## src/rtl/conv_stream_feeder.sv

```systemverilog
// Host-side feeder for the convolution accelerator: replays a word buffer with
// header/kernel/stream load timing, then collects the 32-bit result stream.
module conv_stream_feeder #(
  parameter int unsigned DEPTH      = 16,
  parameter int unsigned RES_DEPTH  = 16,
  parameter int unsigned HDR_CYCLES = 3,
  parameter int unsigned KER_CYCLES = 2,
  parameter int unsigned TIMEOUT    = 255
) (
  input  logic                           clk,
  input  logic                           rst,
  input  logic                           wr_en,
  input  logic [$clog2(DEPTH)-1:0]       wr_addr,
  input  logic [127:0]                   wr_data,
  input  logic [$clog2(DEPTH):0]         num_words,
  input  logic [$clog2(RES_DEPTH):0]     exp_results,
  input  logic                           start,
  output logic                           control,
  output logic [127:0]                   data_in,
  input  logic                           acc_valid,
  input  logic                           acc_done,
  input  logic [31:0]                    acc_data,
  output logic                           busy,
  output logic                           finished,
  output logic                           err,
  output logic [$clog2(RES_DEPTH):0]     res_count,
  input  logic [$clog2(RES_DEPTH)-1:0]   res_rd_addr,
  output logic [31:0]                    res_rd_data
);

  localparam int unsigned AW  = $clog2(DEPTH);
  localparam int unsigned NW  = AW + 1;
  localparam int unsigned RAW = $clog2(RES_DEPTH);
  localparam int unsigned RCW = RAW + 1;
  localparam int unsigned PW  = 8;
  localparam int unsigned TW  = $clog2(TIMEOUT + 1);

  typedef enum logic [2:0] {
    S_IDLE, S_HDR, S_KER, S_STREAM, S_COLLECT, S_FIN
  } state_e;

  state_e           state_q, state_d;
  logic [PW-1:0]    ph_q, ph_d;
  logic [NW-1:0]    widx_q, widx_d;
  logic [NW-1:0]    nw_q, nw_d;
  logic [RCW-1:0]   exp_q, exp_d;
  logic [RCW-1:0]   res_cnt_q, res_cnt_d;
  logic [TW-1:0]    idle_q, idle_d;
  logic             err_q, err_d;
  logic             control_q, control_d;
  logic [127:0]     data_in_q, data_in_d;
  logic             busy_q, busy_d;
  logic             finished_q, finished_d;
  logic [31:0]      res_rd_data_q;
  logic             cap_we;
  logic [NW-1:0]    widx_nxt;

  logic [127:0]     word_mem [DEPTH];
  logic [31:0]      res_mem  [RES_DEPTH];

  always_comb begin
    state_d    = state_q;
    ph_d       = ph_q;
    widx_d     = widx_q;
    nw_d       = nw_q;
    exp_d      = exp_q;
    res_cnt_d  = res_cnt_q;
    idle_d     = idle_q;
    err_d      = err_q;
    control_d  = control_q;
    data_in_d  = data_in_q;
    cap_we     = 1'b0;
    widx_nxt   = widx_q + NW'(1);

    // Capture runs in every active state; a full buffer drops and flags.
    if (state_q != S_IDLE && acc_valid) begin
      if (res_cnt_q == RCW'(RES_DEPTH)) begin
        err_d = 1'b1;
      end else begin
        cap_we    = 1'b1;
        res_cnt_d = res_cnt_q + RCW'(1);
      end
    end

    case (state_q)
      S_IDLE: begin
        if (start) begin
          nw_d      = num_words;
          exp_d     = exp_results;
          res_cnt_d = '0;
          ph_d      = '0;
          if (num_words < NW'(2) || num_words > NW'(DEPTH)) begin
            err_d     = 1'b1;
            state_d   = S_FIN;
            control_d = 1'b0;
            data_in_d = '0;
          end else begin
            err_d     = 1'b0;
            state_d   = S_HDR;
            control_d = 1'b1;
            data_in_d = word_mem[AW'(0)];
          end
        end
      end
      S_HDR: begin
        if (ph_q == PW'(HDR_CYCLES - 1)) begin
          ph_d      = '0;
          state_d   = S_KER;
          data_in_d = word_mem[AW'(1)];
        end else begin
          ph_d = ph_q + PW'(1);
        end
      end
      S_KER: begin
        if (ph_q == PW'(KER_CYCLES - 1)) begin
          ph_d = '0;
          if (nw_q == NW'(2)) begin
            state_d = S_COLLECT;
            idle_d  = '0;
          end else begin
            state_d   = S_STREAM;
            widx_d    = NW'(2);
            data_in_d = word_mem[AW'(2)];
          end
        end else begin
          ph_d = ph_q + PW'(1);
        end
      end
      S_STREAM: begin
        if (widx_q == nw_q - NW'(1)) begin
          state_d = S_COLLECT;
          idle_d  = '0;
        end else begin
          widx_d    = widx_nxt;
          data_in_d = word_mem[widx_nxt[AW-1:0]];
        end
      end
      S_COLLECT: begin
        idle_d = acc_valid ? '0 : idle_q + TW'(1);
        // Post-capture count is used so the final result exits on its own edge.
        if (res_cnt_d == exp_q || acc_done) begin
          state_d   = S_FIN;
          control_d = 1'b0;
          data_in_d = '0;
        end else if (!acc_valid && (idle_q + TW'(1)) == TW'(TIMEOUT)) begin
          state_d   = S_FIN;
          control_d = 1'b0;
          data_in_d = '0;
          err_d     = 1'b1;
        end
      end
      S_FIN: begin
        state_d = S_IDLE;
      end
      default: begin
        state_d   = S_IDLE;
        control_d = 1'b0;
        data_in_d = '0;
      end
    endcase

    busy_d     = (state_d != S_IDLE);
    finished_d = (state_q == S_FIN);
  end

  always_ff @(posedge clk or negedge rst) begin
    if (!rst) begin
      state_q       <= S_IDLE;
      ph_q          <= '0;
      widx_q        <= '0;
      nw_q          <= '0;
      exp_q         <= '0;
      res_cnt_q     <= '0;
      idle_q        <= '0;
      err_q         <= 1'b0;
      control_q     <= 1'b0;
      data_in_q     <= '0;
      busy_q        <= 1'b0;
      finished_q    <= 1'b0;
      res_rd_data_q <= '0;
    end else begin
      state_q       <= state_d;
      ph_q          <= ph_d;
      widx_q        <= widx_d;
      nw_q          <= nw_d;
      exp_q         <= exp_d;
      res_cnt_q     <= res_cnt_d;
      idle_q        <= idle_d;
      err_q         <= err_d;
      control_q     <= control_d;
      data_in_q     <= data_in_d;
      busy_q        <= busy_d;
      finished_q    <= finished_d;
      res_rd_data_q <= res_mem[res_rd_addr];
    end
  end

  always_ff @(posedge clk) begin
    if (wr_en && state_q == S_IDLE) begin
      word_mem[wr_addr] <= wr_data;
    end
    if (cap_we) begin
      res_mem[res_cnt_q[RAW-1:0]] <= acc_data;
    end
  end

  assign control     = control_q;
  assign data_in     = data_in_q;
  assign busy        = busy_q;
  assign finished    = finished_q;
  assign err         = err_q;
  assign res_count   = res_cnt_q;
  assign res_rd_data = res_rd_data_q;

endmodule
```

## config.mk

```make
export PLATFORM = ihp-sg13g2
export DESIGN_NAME = conv_stream_feeder
export DESIGN_NICKNAME = d
export VERILOG_FILES = /design/src/rtl/conv_stream_feeder.sv
export SDC_FILE = /design/constraint.sdc
export NUM_CORES = 2
export LEC_CHECK = 0
export BUFFER_PORTS_ARGS = -buffer_cell sg13g2_buf_2
export CORE_MARGIN = 20
export CORE_UTILIZATION = 35
export CTS_CLUSTER_DIAMETER = 120
export DETAILED_ROUTE_END_ITERATION = 10
export GPL_TIMING_DRIVEN = 0
export RECOVER_POWER = 50
export SLEW_MARGIN = 20
export SYNTH_ARGS = -nofsm -noshare
export SYNTH_HDL_FRONTEND = slang
export SYNTH_SLANG_ARGS = --single-unit
```

## constraint.sdc

```tcl
create_clock -name clk -period 2 [get_ports clk]
set_input_delay 0.3 -clock clk [delete_from_list [all_inputs] [get_ports clk]]
set_output_delay 0.3 -clock clk [all_outputs]
set_load 0.005 [all_outputs]
```

# After elaboration in Yosys (flattened, before gate mapping)
# Memory sizes are Yosys's and may differ from the RTL's. A register that Yosys moved wholly into a read port is not among the register bits.
# Cells that the tools add are included.
# word_totals
register_bits,171
ramBits,2560
in_bits,184
out_inout_bits,169
word_cells,116
memories,2
# op_classes
n_addsub,5
magnitude_cmp,2
eq_ne,20
mux,53
bitwise_logic,2
n_reduce_logical,20
# mem_list
name,depth,width,read_ports,rd_clocked_by_memory_dff,write_ports,line_no,text
word_mem,16,128,4,0,1,58,logic [127:0] word_mem [DEPTH];
res_mem,16,32,1,1,1,59,logic [31:0] res_mem [RES_DEPTH];
# op_table
op,count
128-bit 2-to-1 mux,8
128-bit case mux with 6 select lines,1
8-bit 2-to-1 mux,7
8-bit case mux with 3 select lines,2
5-bit 2-to-1 mux,7
3-bit 2-to-1 mux,8
8-bit by 1-bit adder with 8-bit output (second input constant),2
1-bit 2-to-1 mux,16
3-bit case mux with 5 select lines,1
2-bit != test (second input constant),7
3-bit nonzero test,4
5-bit by 1-bit adder with 5-bit output (second input constant),2
5-bit equality test,2
5-bit case mux with 2 select lines,1
8-bit by 1-bit equality test with 1-bit output (second input constant),1
8-bit by 2-bit equality test with 1-bit output (second input constant),1
8-bit equality test (second input constant),1
4-bit AND reduction,2
7-bit AND reduction,1
3-bit by 2-bit equality test with 1-bit output (second input constant),2
3-bit equality test (second input constant),2
5-bit by 2-bit equality test with 1-bit output (second input constant),1
5-bit equality test (second input constant),1
5-bit greater-than comparator (second input constant),1
15 further kinds,21

# Depth between registers and ports, before layout
# depth
depth_word,8
ltp_mapped,13
mapped_depth_nobuf,7

# Least setup slack after synthesis
# No wires, ideal clock.
# synth_path
path_type,input -> register
from,input acc_valid
to,"register data_in_q[41], in the netlist data_in[41]"
setup_ns,0.122
arrival_time_ns,1.535
t_required_ns,1.878
path_slack_ns,0.343
cell_stages,12
n_path_buf,5
path_cell_list,buf_4 > nand4_1 > or3_1 > buf_2 > a21o_1 > a22oi_1 > a21oi_2 > a21oi_2 > buf_8 > buf_16 > buf_16 > mux2_1
# synth_between
elab_chain_len,6
elab_cells_between_ends,10
cone_classes,2 x eq/ne; 3 x mux; 5 x reduce/logical
# synth_rtl
element,line_no,text
from (decl),20,"input logic acc_valid,"
1-bit logical AND,76,if (state_q != S_IDLE && acc_valid) begin
5-bit 2-to-1 mux,76,
5-bit equality test,141,if (res_cnt_d == exp_q || acc_done) begin
1-bit logical OR,141,
3-bit != test (no source line) or 128-bit 2-to-1 mux (tied branches),n/a,
7-bit AND reduction (no source line) or 128-bit case mux with 6 select lines (tied branches),n/a,
to (signal assigned),191,data_in_q <= data_in_d;
to (decl),51,"logic [127:0] data_in_q, data_in_d;"
# Several ways; a longest one is shown, not always the timed one.
# A chain may end at the register's enable or synchronous reset.

# Worst setup path in the final report
# layout_path
from,input num_words[3]
to,"register data_in_q[31], in the netlist data_in[31]"
# layout_between
elab_chain_len,5
elab_cells_between_ends,6
cone_classes,2 x order compare; 3 x mux; 1 x reduce/logical
# layout_rtl
element,line_no,text
from (decl),15,"input logic [$clog2(DEPTH):0] num_words,"
5-bit by 2-bit less-than comparator with 1-bit output or 5-bit greater-than comparator (tied branches),92,if (num_words < NW'(2) || num_words > NW'(DEPTH)) begin
1-bit logical OR *,92,
128-bit 2-to-1 mux *,92,
128-bit 2-to-1 mux *,87,if (start) begin
128-bit case mux with 6 select lines *,85,case (state_q)
# Mark *: on every way between the ends. The rest lies on a longest branch, timed or not. The select of a mux whose other input is x is not followed.

==> impl_results.rst <==
.. list-table::
   :header-rows: 1

   * - Metric
     - Value
   * - Status
     - finished, violations left
   * - Violations in the final reports
     - max-fanout violations, negative setup slack
   * - Final ANT Viol Nets
     - 0
   * - Setup TNS
     - -1.65 ns
   * - Share of synthesized cell area in and, or, nand and nor gates
     - roughly 2%
   * - H-tree depth
     - 6
   * - Worst Path Required
     - around 2.4 ns
   * - Initial drt markers
     - 5076
   * - Sequential share of the synthesized area
     - approximately three fifths
   * - Full die area
     - about 0.73 sq mm
   * - Final Hold Slack
     - roughly 0.14 ns
   * - Most frequent cell on the critical path
     - buf_8
   * - Number of antenna violations at the first check in global routing
     - 65
   * - Detailed Route WL
     - roughly 640000 um
   * - Setup CP Type
     - primary input to flop
   * - Global-route usage over all layers
     - a little over a tenth
   * - Crit Path Max Fanout
     - 8
   * - Peak VDD IR
     - around 0.014 V
   * - Sink count of the clock tree
     - ~2800
   * - CTS tree
     - built
   * - Fill cells
     - approximately 36000
   * - Commonest non-fill, non-tap cell in the layout
     - mux2_1
   * - Top Ports
     - 353
   * - Slowest cell delay on critical path
     - ~0.42 ns
   * - Max Clock Skew
     - 0.0292 ns
   * - Sequential cell area
     - about 0.14 sq mm
   * - Pwr per Cell Area
     - 777 mW/mm^2
   * - HPWL after DPL
     - roughly 500000 um
   * - Critical R2R Launch
     - widx_q[0]
   * - Pins over their fanout limit
     - 5
   * - Slowest cell on the critical path
     - nand4_1
   * - Via-per-instance ratio
     - 6.45
   * - Total CTS buffers
     - ~420
   * - Clock latency on the worst-skew pair
     - between 0.5 and 0.6 ns
   * - Number of remaining DRC errors
     - 0
   * - Drt wl/cell
     - about 51 um
   * - Horiz. Die Dim
     - between 800 and 900 um
   * - Setup crit start
     - num_words[3]
   * - Number of tap cells added at floorplan
     - 0
   * - Effective utilization at floorplan
     - a little over a third
   * - Worst Slack Setup Final
     - -0.106 ns
   * - Post-Synthesis Cell Area
     - around 0.23 sq mm
   * - Placeable core region
     - 0.659 sq mm
   * - Fraction of the mapped netlist area in compound gates
     - 2.33%
   * - Critical Path Sink Type
     - flop
   * - Kind of launch point of the worst setup path
     - primary input
   * - Grt total ovfl
     - 0
   * - Pin count of the biggest net entering global routing
     - 17
   * - Hold WC Path Type
     - primary input to flop
   * - Final Slew Violations
     - 0
   * - Root cell of the clock tree
     - buf_16
   * - Max-capacitance violation count
     - 0
   * - Synthesized netlist cell count
     - around 8400
   * - WL Metal4
     - approximately 25000 um
   * - Area of combinational cells with multiple inputs
     - between 0.08 and 0.09 sq mm
   * - Hold Violations, Final
     - 0
   * - Ordered cell list for the critical path
     - dlygate4sd3_1 -> buf_2 -> nor3_1 -> nor2_1 -> a21oi_2 -> nor2_1 -> buf_8 -> buf_16 -> buf_16 -> buf_8 -> buf_8 -> buf_8 -> nand2_1 -> nand4_1 -> mux2_1
   * - Data arrival, critical path
     - approximately 2.5 ns
   * - LEAKAGE
     - around 25000 nW
   * - Post-synthesis xor/xnor area fraction
     - 0.119%
   * - Final-stage net count
     - around 13000
   * - Setup-failing EPs final
     - 39
   * - Global-route wire length before repair
     - 858000 um
   * - Highest clock rate
     - 0.475 GHz
   * - Cell family contributing the most delay on the critical path
     - buffers and inverters
   * - Fin crit share
     - 105%
   * - Multiplexer share of the synthesized area
     - around 33%
   * - HP Start
     - wr_data[8]
   * - Number of input and output port buffers inserted
     - between 150 and 200
   * - Yosys warnings
     - 1
   * - Area overhead of the layout relative to synthesis
     - 25.1%
   * - Clock transition at the registers of the reported paths
     - about 0.02 ns
   * - Largest family of logic cells by synthesized area
     - multiplexers
   * - Routed length on Metal3
     - 300000 um
   * - Number of placement rows
     - 214
   * - Last weighted congestion value of the routability-driven placer
     - roughly 0.48
   * - Y dimension of the die
     - between 800 and 900 um
   * - Metal2 wire length
     - 316000 um
   * - Count of state elements after synthesis
     - ~2800
   * - Via count of the first global-routing pass
     - roughly 85000
   * - Synthesized area per cell
     - roughly 28 sq um
   * - Clock tree buffer depth
     - 4
   * - 1st-pass router iterations
     - 5
   * - Time the worst path needs with I/O delays and setup
     - about 2.1 ns
   * - Commonest cells after routing, fill and taps aside
     - 2881 x mux2_1, 2755 x dfrbpq_1, 2560 x tiehi
   * - Synth unique cells
     - 38
   * - Max-slew headroom
     - 71.0%
   * - Slew of the pin with the lowest slew margin
     - between 0.7 and 0.8 ns
   * - RSZ-0062 raised after global routing
     - true
   * - Fraction of layout instances using a drive strength above 1
     - between 10% and 20%
   * - Bufs and invs on worst path
     - 8
   * - Via total after detailed routing
     - 81356
-- synth_stat cells --
cell	number	area, sq um
mux2_1	2881	52300
dfrbpq_1	2763	135000
mux4_1	650	24800
buf_1	535	3880
buf_2	273	2480
nor2_1	219	1590
o21ai_1	210	1910
nand2_1	161	1170
buf_4	149	2160
a221oi_1	120	1740
a22oi_1	111	1200
a21oi_1	50	454
nand4_1	44	479
and2_1	33	299
nor2b_1	26	236
buf_8	24	566
nand3_1	17	154
nor3_1	17	154
inv_1	13	70.8
nand2b_1	13	118
buf_16	11	499
xor2_1	11	160
xnor2_1	8	116
nor4_1	7	76.2
nand3b_1	6	76.2
or3_1	6	76.2
or2_1	5	45.4
a21o_1	4	50.8
a21oi_2	4	58.1
nor3_2	4	65.3
inv_2	2	14.5
nor4_2	2	43.5
or4_1	2	29.0
and3_1	1	12.7
and4_1	1	14.5
nand2_2	1	10.9
nor2_2	1	10.9
tiehi	1	7.26
-- state kept, by name, indices dropped and copies added, names as in the netlist --
signal / cells
widx_q: 5
control: 1
word_mem: 2048
finished: 1
res_mem: 512
busy: 1
state_q: 3
ph_q: 8
nw_q: 5
res_count: 5
err: 1
data_in: 128
exp_q: 5
idle_q: 8
res_rd_data: 32
-- power by group --
| group | internal [W] | switching, W |
|---|---|---|
| Sequential | 0.108 | 0.00866 |
| Combinational | 0.0346 | 0.0241 |
| Clock | 0.0330 | 0.0177 |
-- layout make-up --
type                            count  share of cell area, %
Buffer                            979                   4.09
Tie cell                         2560                   6.39
Multi-Input combinational cell   4615                   30.1
Antenna cell                       11                 0.0206
Clock buffer                      455                   7.09
Sequential cell                  2763                   46.6
Timing Repair Buffer             1204                   5.70
Inverter                           15                 0.0337
Clock inverter                      6                 0.0156
-- metal layers --
| metal | global-route usage (%) | vias to the layer above | share of wire (%) |
|---|---|---|---|
| Metal5 | 0.0896 | - | 0.45 |
| Metal2 | 24.9 | 39281 | 49 |
| Metal3 | 18.7 | 2208 | 47 |
| Metal1 | - | 39740 | - |
| Metal4 | 0.526 | 127 | 3.9 |
-- cell families (layout without fill, tap and decap cells) --
| kind of cell | Yosys count | in the layout |
|---|---|---|
| buffers and inverters | 1007 | 2659 |
| muxes | 3531 | 3531 |
| AOI/OAI and AO/OA | 499 | 499 |
| xor gates and xnor gates | 19 | 19 |
| DFF | 2763 | 2763 |
| other | 1 | 2571 |
| and+or+nand+nor | 566 | 566 |
-- worst paths after layout --
kind                             endpoint  slack (ns)  cells after the start
setup / recovery              data_in[31]       -0.11                     15
hold / removal             word_mem[2][8]        0.14                      2
setup reg to reg              data_in[96]       -0.09                     11
hold reg to reg                 idle_q[7]        0.31                      1
max in group asynchronous     data_in[58]       -0.07                      5
min in group asynchronous      data_in[4]        0.44                      2
-- what timing repair did --
action	CTS	global route
endpoints found under the setup margin	2561	1696
pin swaps	48	37
hold buffers	171	0
endpoints found under the hold margin	1030	0
resized for setup	1160	328
setup buffers	74	49
-- per-stage QoR --
step | worst slack [ns] | util, % | power [W] | std cells | instance area, sq um
2_1_floorplan | 0.343 | - | 0.150 | 10945 | 251000
3_3_place_gp | -2.61 | 38.3 | 0.166 | 11128 | 253000
3_5_place_dp | -1.90 | 39.2 | 0.169 | 11862 | 258000
4_1_cts | -0.100 | 43.7 | 0.223 | 12564 | 288000
5_1_grt | -0.156 | 44.1 | 0.233 | 12597 | 291000
6_report | -0.106 | 44.1 | 0.226 | 12608 | 291000
Note: power is estimated with default switching activity, not from simulation.
